File: src/rtl/jtdd2_prog_buf.sv
// Download write buffer: merges byte writes that hit the same 16-bit word, queues them,
// and hands them to the SDRAM write port with a req/ack handshake.
module jtdd2_prog_buf #(
   parameter int FIFO_AW = 3,
   parameter int MERGE   = 1
) (
   input  logic               clk,
   input  logic               rst,
   input  logic               downloading,
   input  logic [21:0]        prog_addr,
   input  logic [7:0]         prog_data,
   input  logic [1:0]         prog_mask,
   input  logic               prog_we,
   output logic               sdram_req,
   output logic [21:0]        sdram_addr,
   output logic [15:0]        sdram_din,
   output logic [1:0]         sdram_mask,
   input  logic               sdram_ack,
   output logic               dwnld_busy,
   output logic               ovf,
   output logic [FIFO_AW:0]   level,
   output logic [1:0]         dbg_state
);
   localparam int DEPTH = 1 << FIFO_AW;
   localparam logic [FIFO_AW:0] FULL_LVL = {1'b1, {FIFO_AW{1'b0}}};

   typedef enum logic [1:0] {IDLE = 2'd0, WAIT = 2'd1, GAP = 2'd2} state_t;
   typedef struct packed {
      logic [21:0] addr;
      logic [15:0] data;
      logic [1:0]  mask;
   } entry_t;

   state_t             state_q;
   entry_t             mem_q [DEPTH];
   logic [FIFO_AW-1:0] wr_ptr_q, rd_ptr_q;
   logic [FIFO_AW:0]   level_q;
   logic               ovf_q, dl_q, req_q;
   entry_t             out_q;

   logic   acc, push, pop, push_ok, fifo_empty, fifo_full, h_busy;
   entry_t strobe_e, push_e;

   // Valid/ready: a write is transferred on the clock edge where sdram_req and sdram_ack are both high;
   // sdram_req and the sdram_* payload stay stable from assertion until that edge.
   assign acc      = prog_we & downloading & (prog_mask != 2'b11);
   assign strobe_e = {prog_addr, prog_data, prog_data, prog_mask};

   generate
      if (MERGE != 0) begin : g_merge
         logic   h_valid_q, h_valid_d, flush, mergeable;
         entry_t h_q, h_d;

         // A complete word or the end of the download empties the hold register ahead of any new load.
         assign flush     = h_valid_q & ((h_q.mask == 2'b00) | ~downloading);
         assign mergeable = h_valid_q & ~flush & (prog_addr == h_q.addr) &
                            ((prog_mask | h_q.mask) == 2'b11);
         assign h_busy    = h_valid_q;

         always_comb begin
            push      = 1'b0;
            push_e    = h_q;
            h_valid_d = h_valid_q;
            h_d       = h_q;
            if (flush) begin
               push      = 1'b1;
               h_valid_d = 1'b0;
            end
            if (acc) begin
               if (mergeable) begin
                  h_d.mask = prog_mask & h_q.mask;
                  if (!prog_mask[0]) h_d.data[7:0]  = prog_data;
                  if (!prog_mask[1]) h_d.data[15:8] = prog_data;
               end else begin
                  if (h_valid_q) push = 1'b1;
                  h_valid_d = 1'b1;
                  h_d       = strobe_e;
               end
            end
         end

         always_ff @(posedge clk or posedge rst) begin
            if (rst) begin
               h_valid_q <= 1'b0;
               h_q       <= '0;
            end else begin
               h_valid_q <= h_valid_d;
               h_q       <= h_d;
            end
         end
      end else begin : g_direct
         assign push   = acc;
         assign push_e = strobe_e;
         assign h_busy = 1'b0;
      end
   endgenerate

   assign fifo_empty = (level_q == '0);
   assign fifo_full  = (level_q == FULL_LVL);
   // GAP also pops, so back-to-back writes see sdram_req low for a single cycle.
   assign pop        = ~fifo_empty & ((state_q == IDLE) | (state_q == GAP));
   assign push_ok    = push & (~fifo_full | pop);

   always_ff @(posedge clk) begin
      if (push_ok) mem_q[wr_ptr_q] <= push_e;
   end

   always_ff @(posedge clk or posedge rst) begin
      if (rst) begin
         wr_ptr_q <= '0;
         rd_ptr_q <= '0;
         level_q  <= '0;
         ovf_q    <= 1'b0;
         dl_q     <= 1'b0;
      end else begin
         dl_q <= downloading;
         if (push_ok) wr_ptr_q <= wr_ptr_q + 1'b1;
         if (pop)     rd_ptr_q <= rd_ptr_q + 1'b1;
         level_q <= level_q + {{FIFO_AW{1'b0}}, push_ok} - {{FIFO_AW{1'b0}}, pop};
         if (downloading & ~dl_q)  ovf_q <= 1'b0;
         else if (push & ~push_ok) ovf_q <= 1'b1;
      end
   end

   always_ff @(posedge clk or posedge rst) begin
      if (rst) begin
         state_q <= IDLE;
         req_q   <= 1'b0;
         out_q   <= {22'd0, 16'd0, 2'b11};
      end else begin
         case (state_q)
            IDLE, GAP: begin
               if (pop) begin
                  out_q   <= mem_q[rd_ptr_q];
                  req_q   <= 1'b1;
                  state_q <= WAIT;
               end else begin
                  state_q <= IDLE;
               end
            end
            WAIT: begin
               if (sdram_ack) begin
                  req_q   <= 1'b0;
                  state_q <= GAP;
               end
            end
            default: state_q <= IDLE;
         endcase
      end
   end

   assign sdram_req  = req_q;
   assign sdram_addr = out_q.addr;
   assign sdram_din  = out_q.data;
   assign sdram_mask = out_q.mask;
   assign ovf        = ovf_q;
   assign level      = level_q;
   assign dwnld_busy = downloading | h_busy | ~fifo_empty | req_q;
   assign dbg_state  = state_q;

endmodule

File: config.mk
export PLATFORM = asap7
export DESIGN_NAME = jtdd2_prog_buf
export DESIGN_NICKNAME = d
export VERILOG_FILES = /design/src/rtl/jtdd2_prog_buf.sv
export SDC_FILE = /design/constraint.sdc
export NUM_CORES = 1
export LEC_CHECK = 0
export ABC_AREA = 1
export BUFFER_PORTS_ARGS = -buffer_cell BUFx2_ASAP7_75t_R
export CORE_ASPECT_RATIO = 1.1
export CORE_MARGIN = 1.5
export CORE_UTILIZATION = 40
export CORNER = BC
export CTS_BUF_LIST = BUFx8_ASAP7_75t_R
export CTS_CLUSTER_SIZE = 14
export DETAILED_ROUTE_END_ITERATION = 7
export GPL_ROUTABILITY_DRIVEN = 0
export GPL_TIMING_DRIVEN = 0
export PLACE_DENSITY = 0.66
export SLEW_MARGIN = 20
export SYNTH_ARGS = -nofsm -noshare
export SYNTH_HDL_FRONTEND = slang
export SYNTH_SLANG_ARGS = --single-unit
File: constraint.sdc
# times in ps, capacitances in fF
create_clock -name clk -period 370 [get_ports clk]
set_input_delay 0 -clock clk [delete_from_list [all_inputs] [get_ports clk]]
set_output_delay 0 -clock clk [all_outputs]
set_load 1 [all_outputs]
==> results of run 1 <==
report_power, final:
part	switching [mW]	internal (mW)	total [mW]
Combinational	2.21	1.92	4.13
Sequential	0.479	3.11	3.59
Clock	0.619	0.757	1.38
Total	3.31	5.78	9.09
worst min-delay path, stage by stage:
cell and delay, ps:
BUFx2_ASAP7_75t_R 10, BUFx2_ASAP7_75t_R 12, BUFx2_ASAP7_75t_R 12, BUFx2_ASAP7_75t_R 13
INVx3_ASAP7_75t_R 4, BUFx2_ASAP7_75t_R 40
sequential cells by signal, indices dropped and copies added (netlist names):
| signal | cells |
|---|---|
| sdram_addr | 22 |
| dl_q | 1 |
| level | 4 |
| mem_q | 320 |
| wr_ptr_q | 3 |
| g_merge.h_q | 40 |
| g_merge.h_valid_q | 1 |
| sdram_req | 1 |
| dbg_state | 2 |
| ovf | 1 |
| rd_ptr_q | 3 |
| sdram_din | 16 |
| sdram_mask | 2 |
synthesized netlist by cell type, types with 2 or more instances:
master | number | area, um2
AND2x2_ASAP7_75t_R | 4 | 0.3499
AND3x1_ASAP7_75t_R | 80 | 6.998
AO21x1_ASAP7_75t_R | 455 | 39.80
AO221x1_ASAP7_75t_R | 29 | 4.228
AOI21x1_ASAP7_75t_R | 82 | 9.564
BUFx12f_ASAP7_75t_R | 2 | 0.5249
BUFx2_ASAP7_75t_R | 144 | 10.50
BUFx3_ASAP7_75t_R | 36 | 3.149
BUFx4f_ASAP7_75t_R | 8 | 0.9331
BUFx6f_ASAP7_75t_R | 6 | 0.8748
DFFASRHQNx1_ASAP7_75t_R | 96 | 36.39
DFFHQNx1_ASAP7_75t_R | 320 | 93.31
INVx1_ASAP7_75t_R | 153 | 6.692
NAND2x1_ASAP7_75t_R | 44 | 3.849
NAND2x2_ASAP7_75t_R | 8 | 1.166
NAND3x1_ASAP7_75t_R | 3 | 0.4811
NOR2x1_ASAP7_75t_R | 100 | 8.748
OA211x2_ASAP7_75t_R | 40 | 4.666
OA21x2_ASAP7_75t_R | 93 | 9.492
OAI21x1_ASAP7_75t_R | 179 | 20.88
OAI22x1_ASAP7_75t_R | 40 | 5.832
XNOR2x2_ASAP7_75t_R | 8 | 1.283
XOR2x2_ASAP7_75t_R | 21 | 3.368
through the flow:
step	utilization, %	power (mW)	instance area [um2]	worst slack, ps
after floorplan	-	6.900	278.8	74.39
after global placement	42.75	7.614	290.9	7.281
final	46.69	9.094	317.6	21.30
after CTS	46.69	9.061	317.6	24.17
after detailed placement	42.85	7.657	291.5	27.59
after global routing	46.69	9.337	317.6	7.999
routing by layer:
metal | vias up | GRT usage [%] | share of wire, %
M2 | 11920 | 24.54 | 36
M4 | 176 | 1.914 | 10
M6 | 0 | 0 | 0
M7 | - | 0 | 0
M3 | 1468 | 23.44 | 51
M5 | 0 | 2.135 | 2.7
M1 | 7475 | - | -
logic make-up after synthesis:
family	after synthesis	synth area share [%]
other	1	0.01593
AND/OR/NAND/NOR	245	8.160
buffers and inverters	349	8.256
AO/OA/AOI/OAI	920	34.50
adder cells (fa/ha/maj)	1	0.07433
flip-flops	416	47.23
XOR/XNOR	30	1.757
layout make-up:
| class | count | area [um2] | share of cell area (%) |
|---|---|---|---|
| buffer | 196 | 15.98 | 5.031 |
| clock inverter | 26 | 1.210 | 0.3810 |
| multi-input combinational | 1196 | 122.2 | 38.47 |
| clock buffer | 61 | 10.67 | 3.360 |
| tie | 96 | 4.199 | 1.322 |
| sequential | 416 | 129.7 | 40.84 |
| timing repair buffer | 282 | 21.05 | 6.628 |
| tap | 202 | 5.890 | 1.854 |
| inverter | 153 | 6.721 | 2.116 |
path summary, 6_finish.rpt:
kind	slack [ps]	cells after the start	to
worst max-delay path	21	14	mem_q[6][30]$_DFFE_PP_
worst min-delay path	1	6	sdram_din[12]$_DFFE_PP0P_
worst max register to register	21	14	mem_q[6][30]$_DFFE_PP_
worst min register to register	35	1	mem_q[1][15]$_DFFE_PP_
max in group asynchronous	262	8	sdram_addr[14]$_DFFE_PP0P_
min in group clk	8	7	g_merge.h_q[31]$_DFFE_PP0P_
placed cells by master (no fill, tap or decap), types with 36 or more instances in the layout:
cell	instances
NAND2x1_ASAP7_75t_R	44
BUFx2_ASAP7_75t_R	424
TIEHIx1_ASAP7_75t_R	96
OAI22x1_ASAP7_75t_R	40
OAI21x1_ASAP7_75t_R	179
NOR2x1_ASAP7_75t_R	100
AND3x1_ASAP7_75t_R	80
DFFHQNx1_ASAP7_75t_R	320
OA21x2_ASAP7_75t_R	93
DFFASRHQNx1_ASAP7_75t_R	96
AOI21x1_ASAP7_75t_R	82
BUFx3_ASAP7_75t_R	36
OA211x2_ASAP7_75t_R	40
INVx1_ASAP7_75t_R	174
BUFx8_ASAP7_75t_R	61
AO21x1_ASAP7_75t_R	455
==> results_tabular.tex, run 1 <==
\begin{tabular}{lr}
\hline
Metric & Value \\
\hline
\multicolumn{2}{l}{\textbf{Outcome}} \\
Outcome & finished, final reports clean \\
\multicolumn{2}{l}{\textbf{Worst setup path}} \\
Max Fanout on Critical Path & 10 \\
WP buf/inv & 4 \\
CP Launch Type & flop \\
Slowest-stage cell, CP & DFFASRHQNx1\_ASAP7\_75t\_R \\
Crit end category & flop \\
CP Class & reg2reg \\
Slowest Stage Delay on Critical Path & 54 ps \\
Largest delay contributor family on the critical path & simple AND/OR/NAND/NOR gates \\
Data arrival time of the worst path & 401 ps \\
CP Data Required Time & 422 ps \\
Startpoint of the worst-slack reg-to-reg timing path & g\_merge.h\_q[0]\$\_DFFE\_PP0P\_ \\
Start point of the critical path & g\_merge.h\_q[0]\$\_DFFE\_PP0P\_ \\
Critical Path, Cell by Cell & INVx1 -> NOR2x1 -> NOR2x1 -> NAND2x1 -> NOR3x1 -> NAND2x1 -> OAI21x1 -> AOI21x1 -> AND3x4 -> BUFx6f -> NAND2x2 -> BUFx6f -> BUFx12f -> OAI21x1 \\
\multicolumn{2}{l}{\textbf{Floorplan}} \\
Die Outline Area & 852.9 um2 \\
I/O pin total & 86 \\
Die H & 30.48 um \\
DIE WIDTH & 27.98 um \\
Placeable core region & 680.3 um2 \\
Number of placement rows & 101 \\
Starting density of the core & 40.36\% \\
\multicolumn{2}{l}{\textbf{STA}} \\
Unrepaired setup endpoints after global routing & no \\
Fmax & 2.868 GHz \\
Final critical delay including setup and external delays & 348.7 ps \\
Max Transition Viols Final & 0 \\
Final hold vios & 0 \\
Pin slew with the least headroom to its limit & 121.4 ps \\
Final setup violation count & 0 \\
Final total negative setup slack & 0 ps \\
Relative slew margins & 62.06\% \\
Final worst clock skew & 6.103 ps \\
Period Utilization, post-route & 94.24\% \\
Final hold slack & 1.162 ps \\
\multicolumn{2}{l}{\textbf{Final layout}} \\
Synth-to-layout area growth & 15.66\% \\
Nets & 2427 \\
Ant diodes & 0 \\
Share of final-layout standard cells stronger than drive strength 1 & 29.76\% \\
Fillcell total & 3234 \\
Post-route non-filler standard cell count & 2628 \\
\multicolumn{2}{l}{\textbf{Routing}} \\
Via count & 21040 \\
DRC viols & 0 \\
Total wire length & 7824 um \\
Wire length per cell & 2.977 um \\
Total length of routed M3 wires & 4006 um \\
TritonRoute pass-1 iters & 4 \\
Average via count per standard cell & 8.007 \\
First DRT Iteration DRCs & 537 \\
Total routed wire length on the M2 layer & 2789 um \\
Detailed-routed wire length on M4 & 815 um \\
Final antenna-violating net count & 0 \\
\multicolumn{2}{l}{\textbf{Clocking}} \\
H-Tree Level Count & 2 \\
CTS Buffer Depth & 3 \\
CTS tree & done \\
Total number of clock tree sinks & 416 \\
Skew-Pair Late Insertion Delay & 67 ps \\
Root cell of the clock tree & BUFx8\_ASAP7\_75t\_R \\
Hold-fix buffers, CTS & 195 \\
Post-cts sizing count & 0 \\
Number of buffers created by CTS & 48 \\
Number of setup buffers added after CTS & 0 \\
Clock-pin slew on the worst setup and hold paths & 12 ps \\
\multicolumn{2}{l}{\textbf{Yosys}} \\
Dominant synthesized flop cell & DFFHQNx1\_ASAP7\_75t\_R \\
Netlist cell types & 34 \\
Share of flip-flops with an asynchronous set or reset after synthesis & 23.08\% \\
Cell count after synthesis & 1962 \\
Post-synthesis instance area & 274.6 um2 \\
Average cell area after synthesis & 0.1400 um2 \\
Fraction of the yosys area taken by sequential cells & 47.23\% \\
Synth warn & 1 \\
Number of register bits inferred by synthesis & 416 \\
\multicolumn{2}{l}{\textbf{Power}} \\
Worst supply voltage drop on vdd & 7331 uV \\
Leakage power & 166.4 nW \\
Total power divided by cell area & 28630 nW/um2 \\
\multicolumn{2}{l}{\textbf{Global routing}} \\
Number of global-route vias before repair & 18760 \\
Overflow after GRT & 0 \\
Maximum number of pins on one net before global-route repair & 42 \\
Total global routing track utilization & 10.77\% \\
Global-route wire length before repair & 11350 um \\
\multicolumn{2}{l}{\textbf{Min path}} \\
HP Class & in2async \\
\multicolumn{2}{l}{\textbf{Place}} \\
Total half-perimeter wirelength after legalization and detailed placement & 5566 um \\
Cell total after placement & 2346 \\
Number of buffers inserted by port buffering & 85 \\
\multicolumn{2}{l}{\textbf{Run}} \\
Max Cap Violations & 0 \\
\hline
\end{tabular}
No activity file was read; power rests on OpenSTA's default activity.
==> inputs of run 2 (changes only) <==
==> constraint.sdc (replaced) <==
# times in ps, capacitances in fF
create_clock -name clk -period 346 [get_ports clk]
set_input_delay 0 -clock clk [delete_from_list [all_inputs] [get_ports clk]]
set_output_delay 0 -clock clk [all_outputs]
set_load 1 [all_outputs]
==> run 2 against run 1 <==
Compared with the run above: sequential cell count unchanged; critical endpoint is now mem_q[3][3]$_DFFE_PP_; clock-buffer cell count unchanged; largest power group unchanged; highest routed layer is now M6; critical path type unchanged; final cell count about the same; non-clock buffer count up 2; combinational power up 7.0%; register-to-register slack worse by 9 ps; wire length about the same.
==> results_tabular.tex, run 2 (synthesized netlist as in run 1, its figures left out) <==
\begin{tabular}{lr}
\hline
Metric & Value \\
\hline
\multicolumn{2}{l}{\textbf{Outcome}} \\
Outcome & finished, final reports clean (unchanged) \\
\multicolumn{2}{l}{\textbf{Global routing}} \\
Number of global-route vias before repair & 18760 (unchanged) \\
Maximum number of pins on one net before global-route repair & 42 (unchanged) \\
Total global routing track utilization & 10.77\% (unchanged) \\
Overflow after GRT & 0 (unchanged) \\
Global-route wire length before repair & 11350 um (unchanged) \\
\multicolumn{2}{l}{\textbf{Clocking}} \\
Root cell of the clock tree & BUFx8\_ASAP7\_75t\_R (unchanged) \\
Total number of clock tree sinks & 416 (unchanged) \\
CTS Buffer Depth & 3 (unchanged) \\
Skew-Pair Late Insertion Delay & 67 ps (about the same) \\
Number of buffers created by CTS & 48 (unchanged) \\
H-Tree Level Count & 2 (unchanged) \\
Clock-pin slew on the worst setup and hold paths & 12 ps (about the same) \\
CTS tree & done (unchanged) \\
\multicolumn{2}{l}{\textbf{Place}} \\
Cell total after placement & 2346 (unchanged) \\
Number of buffers inserted by port buffering & 85 (unchanged) \\
Total half-perimeter wirelength after legalization and detailed placement & 5566 um (unchanged) \\
\multicolumn{2}{l}{\textbf{Final layout}} \\
Commonest non-fill, non-tap cells in the layout & AO21x1\_ASAP7\_75t\_R, BUFx2\_ASAP7\_75t\_R, DFFHQNx1\_ASAP7\_75t\_R, OAI21x1\_ASAP7\_75t\_R, INVx1\_ASAP7\_75t\_R (unchanged) \\
Post-route non-filler standard cell count & 2630 (was 2628) \\
Max FFs per register & 320 (unchanged) \\
Share of final-layout standard cells stronger than drive strength 1 & 29.90\% (was 29.76\%) \\
Most common cell after layout, fill and taps aside & AO21x1\_ASAP7\_75t\_R (unchanged) \\
Share of the core filled with cells in the final layout & 46.72\% (was 46.69\%) \\
Synth-to-layout area growth & 15.74\% (was 15.66\%) \\
Ant diodes & 0 (unchanged) \\
Largest reg by FF count & mem\_q (unchanged) \\
Nets & 2429 (was 2427) \\
\multicolumn{2}{l}{\textbf{Floorplan}} \\
DIE WIDTH & 27.98 um (unchanged) \\
Placeable core region & 680.3 um2 (unchanged) \\
Die H & 30.48 um (unchanged) \\
Starting density of the core & 40.36\% (unchanged) \\
Die Outline Area & 852.9 um2 (unchanged) \\
Number of placement rows & 101 (unchanged) \\
I/O pin total & 86 (unchanged) \\
\multicolumn{2}{l}{\textbf{STA}} \\
Final hold slack & 0.9511 ps (was 1.162 ps) \\
Max Transition Viols Final & 0 (unchanged) \\
Final worst clock skew & 5.921 ps (was 6.103 ps) \\
Relative slew margins & 62.36\% (was 62.06\%) \\
Final setup violation count & 0 (unchanged) \\
Period Utilization, post-route & 96.43\% (was 94.24\%) \\
Pin slew with the least headroom to its limit & 120.4 ps (was 121.4 ps) \\
Final critical delay including setup and external delays & 333.7 ps (was 348.7 ps) \\
Final hold vios & 0 (unchanged) \\
Unrepaired setup endpoints after global routing & no (unchanged) \\
Fmax & 2.997 GHz (was 2.868 GHz) \\
\multicolumn{2}{l}{\textbf{Routing}} \\
Total length of routed M3 wires & 3998 um (was 4006 um) \\
Total wire length & 7819 um (was 7824 um) \\
First DRT Iteration DRCs & 534 (was 537) \\
Final antenna-violating net count & 0 (unchanged) \\
Total routed wire length on the M2 layer & 2790 um (was 2789 um) \\
Via count & 20930 (was 21040) \\
Average via count per standard cell & 7.956 (was 8.007) \\
Detailed-routed wire length on M4 & 811 um (was 815 um) \\
DRC viols & 0 (unchanged) \\
TritonRoute pass-1 iters & 6 (was 4) \\
Wire length per cell & 2.973 um (was 2.977 um) \\
\multicolumn{2}{l}{\textbf{Run}} \\
Max Cap Violations & 0 (unchanged) \\
\multicolumn{2}{l}{\textbf{Power}} \\
Combinational power share & 45.5\% (was 45.4\%) \\
Part of the power in the clock network & 15.1\% (about the same) \\
Power after layout & 9.727 mW (was 9.094 mW) \\
Total power divided by cell area & 30600 nW/um2 (was 28630 nW/um2) \\
Switching part of the total & 36.39\% (was 36.38\%) \\
Worst supply voltage drop on vdd & 7858 uV (was 7331 uV) \\
Switch Pwr & 3.540 mW (was 3.309 mW) \\
Internal Dissipation & 6.187 mW (was 5.785 mW) \\
Leakage power & 166.6 nW (was 166.4 nW) \\
Relative contribution of sequential cells to total power & 39.4\% (about the same) \\
\multicolumn{2}{l}{\textbf{Worst setup path}} \\
CP Data Required Time & 397 ps (was 422 ps) \\
Data arrival time of the worst path & 385 ps (was 401 ps) \\
CP Launch Type & flop (unchanged) \\
CP Class & reg2reg (unchanged) \\
WP buf/inv & 3 (was 4) \\
Largest delay contributor family on the critical path & simple AND/OR/NAND/NOR gates (unchanged) \\
Slowest-stage cell, CP & DFFASRHQNx1\_ASAP7\_75t\_R (unchanged) \\
Slowest Stage Delay on Critical Path & 57 ps (was 54 ps) \\
Crit end category & flop (unchanged) \\
Critical Path, Cell by Cell & INVx2 -> NOR2x1 -> NOR2x1 -> NAND2x1 -> NOR3x1 -> NAND2x1 -> OAI21x1 -> AOI21x1 -> NAND2x2 -> NOR2x2 -> BUFx3 -> BUFx2 -> AO21x1 -> OAI21x1 (was INVx1 -> NOR2x1 -> NOR2x1 -> NAND2x1 -> NOR3x1 -> NAND2x1 -> OAI21x1 -> AOI21x1 -> AND3x4 -> BUFx6f -> NAND2x2 -> BUFx6f -> BUFx12f -> OAI21x1) \\
Max Fanout on Critical Path & 10 (unchanged) \\
\multicolumn{2}{l}{\textbf{Min path}} \\
HP Class & in2async (unchanged) \\
\hline
\end{tabular}
run 2: cell type report:
class,instances,area [um2]
fillers,3233,362.5
tie cells,96,4.199
repair buffers,284,21.23
clock inverters,26,1.210
inverters,153,6.751
well taps,202,5.890
flip-flops and latches,416,129.7
plain buffers,196,15.98
multi-input cells,1196,122.2
clock buffers,61,10.67
run 2: timing repair:
action                                 CTS  global route
setup endpoints to repair                0           117
endpoints found under the hold margin  105             0
gates resized for setup                  0             2
hold buffers                           195             0
setup buffers                            0             2
run 2: power by group through the flow:
stage	logic, mW	registers, mW	clock network, mW
final	4.42	3.83	1.47
after global routing	4.58	3.88	1.53
after CTS	4.39	3.83	1.47
after detailed placement	4.30	3.89	0
after global placement	4.26	3.88	0
after floorplan	3.56	3.82	0
run 2: stage by stage:
stage / cell area (um2) / setup TNS, ps / setup WS [ps]
finish: 317.8 / 0 / 12.34
global route: 317.8 / 0 / 0.5882
CTS: 317.6 / 0 / 0.1710
detailed placement: 291.5 / 0 / 3.591
global placement: 290.9 / -33.42 / -16.72
floorplan: 278.8 / 0 / 50.39
run 2: path summary, 6_finish.rpt:
check                                      startpoint                     endpoint  slack, ps  cells after the start
max                        g_merge.h_q[0]$_DFFE_PP0P_        mem_q[3][3]$_DFFE_PP_         12                     14
min                                               rst    sdram_din[12]$_DFFE_PP0P_          1                      6
max reg2reg                g_merge.h_q[0]$_DFFE_PP0P_        mem_q[3][3]$_DFFE_PP_         12                     14
min reg2reg                    mem_q[1][15]$_DFFE_PP_       mem_q[1][15]$_DFFE_PP_         35                      1
max in group asynchronous                         rst   sdram_addr[14]$_DFFE_PP0P_        240                      8
min in group clk                        prog_addr[13]  g_merge.h_q[31]$_DFFE_PP0P_          7                      7
run 2: per-layer routing:
metal  GRT usage, %  share of wire (%)
M5            2.135                2.8
M7                0                  0
M4            1.914                 10
M6                0              0.013
M3            23.44                 51
M2            24.54                 36
run 2: worst reg2reg max path, stage by stage (launching register included):
cell                     delay (ps)
DFFASRHQNx1_ASAP7_75t_R          57
INVx2_ASAP7_75t_R                25
NOR2x1_ASAP7_75t_R               13
NOR2x1_ASAP7_75t_R               12
NAND2x1_ASAP7_75t_R              10
NOR3x1_ASAP7_75t_R               10
NAND2x1_ASAP7_75t_R               8
OAI21x1_ASAP7_75t_R              19
AOI21x1_ASAP7_75t_R              27
NAND2x2_ASAP7_75t_R              20
NOR2x2_ASAP7_75t_R               20
BUFx3_ASAP7_75t_R                29
BUFx2_ASAP7_75t_R                33
AO21x1_ASAP7_75t_R               31
OAI21x1_ASAP7_75t_R               6
==> inputs of run 3 (changes only) <==
--- a/config.mk
+++ b/config.mk
@@ -7,7 +7,7 @@
 export LEC_CHECK = 0
 export ABC_AREA = 1
 export BUFFER_PORTS_ARGS = -buffer_cell BUFx2_ASAP7_75t_R
-export CORE_ASPECT_RATIO = 1.1
+export CORE_ASPECT_RATIO = 0.6
 export CORE_MARGIN = 1.5
 export CORE_UTILIZATION = 40
 export CORNER = BC
==> run 3 against run 2 <==
Compared with the run above: non-clock buffer count increased by 10; via count increased by 4.0%; register-to-register slack got worse by 4 ps; clock-buffer cell count decreased by 11; sequential share of layout area rose by 0.16 points; sequential power about the same; critical endpoint is now mem_q[3][4]$_DFFE_PP_; highest routed layer unchanged.
==> results_tabular.tex, run 3 (synthesized netlist as in run 1, its figures left out) <==
\begin{tabular}{lr}
\hline
Metric & Value \\
\hline
\multicolumn{2}{l}{\textbf{Final layout}} \\
Ant diodes & 0 (unchanged) \\
Nets & 2435 (was 2429) \\
Synth-to-layout area growth & 15.29\% (was 15.74\%) \\
Largest reg by FF count & mem\_q (unchanged) \\
Area taken by multi-input logic gates & 122.2 um2 (unchanged) \\
Max FFs per register & 320 (unchanged) \\
Fillcell total & 3181 (was 3233) \\
Most common cell after layout, fill and taps aside & AO21x1\_ASAP7\_75t\_R (unchanged) \\
Commonest non-fill, non-tap cells in the layout & AO21x1\_ASAP7\_75t\_R, BUFx2\_ASAP7\_75t\_R, DFFHQNx1\_ASAP7\_75t\_R, OAI21x1\_ASAP7\_75t\_R, INVx1\_ASAP7\_75t\_R (unchanged) \\
Area of all sequential standard cells & 129.7 um2 (unchanged) \\
Non-Filler Cell Area, Final & 316.6 um2 (was 317.8 um2) \\
Share of final-layout standard cells stronger than drive strength 1 & 29.99\% (was 29.90\%) \\
\multicolumn{2}{l}{\textbf{Clocking}} \\
CTS tree & done (unchanged) \\
Clock-pin slew on the worst setup and hold paths & 13 ps (was 12 ps) \\
H-Tree Level Count & 2 (unchanged) \\
Total number of clock tree sinks & 416 (unchanged) \\
Skew-Pair Late Insertion Delay & 69 ps (was 67 ps) \\
CTS Buffer Depth & 3 (unchanged) \\
Number of buffers created by CTS & 44 (was 48) \\
Root cell of the clock tree & BUFx8\_ASAP7\_75t\_R (unchanged) \\
\multicolumn{2}{l}{\textbf{STA}} \\
Fmax & 2.966 GHz (was 2.997 GHz) \\
Period Utilization, post-route & 97.45\% (was 96.43\%) \\
Final worst clock skew & 6.542 ps (was 5.921 ps) \\
Final total negative setup slack & 0 ps (unchanged) \\
Relative slew margins & 67.45\% (was 62.36\%) \\
Final critical delay including setup and external delays & 337.2 ps (was 333.7 ps) \\
Final hold vios & 0 (unchanged) \\
Final setup violation count & 0 (unchanged) \\
Max Transition Viols Final & 0 (unchanged) \\
Setup slack after layout & 8.829 ps (was 12.34 ps) \\
Pin slew with the least headroom to its limit & 104.2 ps (was 120.4 ps) \\
\multicolumn{2}{l}{\textbf{Routing}} \\
DRC viols & 0 (unchanged) \\
Total wire length & 8281 um (was 7819 um) \\
Total routed wire length on the M2 layer & 3219 um (was 2790 um) \\
Final antenna-violating net count & 0 (unchanged) \\
Wire length per cell & 3.164 um (was 2.973 um) \\
First DRT Iteration DRCs & 516 (was 534) \\
Total length of routed M3 wires & 3360 um (was 3998 um) \\
Via count & 21760 (was 20930) \\
TritonRoute pass-1 iters & 4 (was 6) \\
Average via count per standard cell & 8.314 (was 7.956) \\
Detailed-routed wire length on M4 & 1570 um (was 811 um) \\
\multicolumn{2}{l}{\textbf{Worst setup path}} \\
Data arrival time of the worst path & 390 ps (was 385 ps) \\
Setup slack, reg-to-reg & 9 ps (was 12 ps) \\
WP buf/inv & 3 (unchanged) \\
Slowest Stage Delay on Critical Path & 52 ps (was 57 ps) \\
CP Class & reg2reg (unchanged) \\
Max Fanout on Critical Path & 10 (unchanged) \\
Startpoint of the worst-slack reg-to-reg timing path & g\_merge.h\_q[0]\$\_DFFE\_PP0P\_ (unchanged) \\
Crit end category & flop (unchanged) \\
CP Data Required Time & 399 ps (was 397 ps) \\
CP Launch Type & flop (unchanged) \\
Critical R2R Capture & mem\_q[3][4]\$\_DFFE\_PP\_ (was mem\_q[3][3]\$\_DFFE\_PP\_) \\
Largest delay contributor family on the critical path & simple AND/OR/NAND/NOR gates (unchanged) \\
Critical Path, Cell by Cell & INVx2 -> NOR2x1 -> NOR2x1 -> NAND2x1 -> NOR3x1 -> NAND2x1 -> OAI21x1 -> AOI21x1 -> NAND2x2 -> NOR2x2 -> BUFx3 -> BUFx2 -> AO21x1 -> OAI21x1 (unchanged) \\
Depth of the worst register-to-register path & 14 (unchanged) \\
Slowest-stage cell, CP & DFFASRHQNx1\_ASAP7\_75t\_R (unchanged) \\
\multicolumn{2}{l}{\textbf{Outcome}} \\
Outcome & finished, final reports clean (unchanged) \\
\multicolumn{2}{l}{\textbf{Floorplan}} \\
DIE WIDTH & 36.83 um (was 27.98 um) \\
I/O pin total & 86 (unchanged) \\
Die Outline Area & 857.9 um2 (was 852.9 um2) \\
Die H & 23.30 um (was 30.48 um) \\
Number of placement rows & 74 (was 101) \\
Starting density of the core & 40.66\% (was 40.36\%) \\
Placeable core region & 675.4 um2 (was 680.3 um2) \\
\multicolumn{2}{l}{\textbf{Global routing}} \\
Number of global-route vias before repair & 18860 (was 18760) \\
Maximum number of pins on one net before global-route repair & 37 (was 42) \\
Global-route wire length before repair & 11770 um (was 11350 um) \\
Overflow after GRT & 0 (unchanged) \\
Total global routing track utilization & 11.38\% (was 10.77\%) \\
\multicolumn{2}{l}{\textbf{Min path}} \\
HP Start & prog\_addr[4] \\
HP Class & in2reg (was in2async) \\
Worst Hold Path Cells & 7 \\
Terminating pin of the worst hold path & g\_merge.h\_q[22]\$\_DFFE\_PP0P\_ \\
\multicolumn{2}{l}{\textbf{Run}} \\
Max Cap Violations & 0 (unchanged) \\
\multicolumn{2}{l}{\textbf{Place}} \\
Placed cell areas & 291.1 um2 (was 291.5 um2) \\
Total half-perimeter wirelength after legalization and detailed placement & 5898 um (was 5566 um) \\
Number of buffers inserted by port buffering & 85 (unchanged) \\
Worst setup slack after placement & -10.58 ps (was 3.591 ps) \\
\multicolumn{2}{l}{\textbf{Power}} \\
Switching part of the total & 37.41\% (was 36.39\%) \\
Power after layout & 9.678 mW (was 9.727 mW) \\
Part of the power in the clock network & 13.9\% (was 15.1\%) \\
Combinational power share & 46.5\% (was 45.5\%) \\
Worst supply voltage drop on vdd & 8611 uV (was 7858 uV) \\
Relative contribution of sequential cells to total power & 39.6\% (was 39.4\%) \\
Leakage power & 165.8 nW (was 166.6 nW) \\
Switch Pwr & 3.620 mW (was 3.540 mW) \\
Total power divided by cell area & 30570 nW/um2 (was 30600 nW/um2) \\
Internal Dissipation & 6.057 mW (was 6.187 mW) \\
\hline
\end{tabular}
## run 3: cell types whose count changed in the layout (fill, tap and decap cells not counted), sizes merged
| cell | delta |
|---|---|
| INV | +4 |
| BUF | -1 |
## run 3: what timing repair did
item | 4_1_cts | 5_1_grt
hold buffers | 197 | 0
setup endpoints to repair | 92 | 68
pin swaps | 0 | 1
endpoints found under the hold margin | 142 | 0
cloned | 0 | 0
setup buffers | 0 | 10
resized for setup | 2 | 0
## run 3: worst reg2reg max path: stages (launching register included)
cell and delay [ps]:
DFFASRHQNx1_ASAP7_75t_R 52, INVx2_ASAP7_75t_R 25, NOR2x1_ASAP7_75t_R 14, NOR2x1_ASAP7_75t_R 13
NAND2x1_ASAP7_75t_R 10, NOR3x1_ASAP7_75t_R 10, NAND2x1_ASAP7_75t_R 8, OAI21x1_ASAP7_75t_R 18
AOI21x1_ASAP7_75t_R 26, NAND2x2_ASAP7_75t_R 21, NOR2x2_ASAP7_75t_R 21, BUFx3_ASAP7_75t_R 32
BUFx2_ASAP7_75t_R 36, AO21x1_ASAP7_75t_R 31, OAI21x1_ASAP7_75t_R 6
## run 3: worst max path at each step
stage               slack (ps)                         to  cells after the start                        start
CTS                          2      mem_q[3][4]$_DFFE_PP_                     14   g_merge.h_q[1]$_DFFE_PP0P_
global route              -0.8      mem_q[3][5]$_DFFE_PP_                     13  g_merge.h_q[30]$_DFFE_PP0P_
global placement           -21  sdram_mask[1]$_DFFE_PP1P_                      2                          rst
detailed placement         -11      mem_q[5][1]$_DFFE_PP_                     13   g_merge.h_q[1]$_DFFE_PP0P_
floorplan                   50         level[2]$_DFF_PP0_                     14   g_merge.h_q[0]$_DFFE_PP0P_
finish                       9      mem_q[3][4]$_DFFE_PP_                     14   g_merge.h_q[0]$_DFFE_PP0P_
## run 3: metal layers
metal / part of all wire, % / GRT usage (%) / vias to the layer above
M7: 0 / 0 / -
M1: - / - / 7488
M6: 0.012 / 0 / 0
M2: 39 / 29.12 / 12050
M4: 19 / 6.171 / 182
M3: 41 / 19.51 / 2031
M5: 1.5 / 1.281 / 6
## run 3: power groups by stage
stage               combinational (mW)  sequential (mW)  clock [mW]
finish                            4.50             3.83        1.35
CTS                               4.44             3.83        1.34
global placement                  4.31             3.88           0
detailed placement                4.35             3.89           0
global route                      4.66             3.87        1.40
floorplan                         3.56             3.82           0
## run 3: final cells by class
type	count	area share, %
flip-flops and latches	416	40.97
plain buffers	196	5.047
well taps	186	1.713
clock inverters	30	0.4835
repair buffers	294	6.972
clock buffers	50	2.763
inverters	153	2.132
tie cells	96	1.326
multi-input cells	1196	38.60
## run 3: metrics by stage
stage | utilization [%] | hold slack, ps | instances
global placement | 43.00 | 1.993 | 2328
floorplan | - | -9.972 | 2057
CTS | 46.75 | 0.4560 | 2607
detailed placement | 43.09 | 2.216 | 2330
global route | 46.88 | 2.090 | 2617
finish | 46.88 | 4.907 | 2617
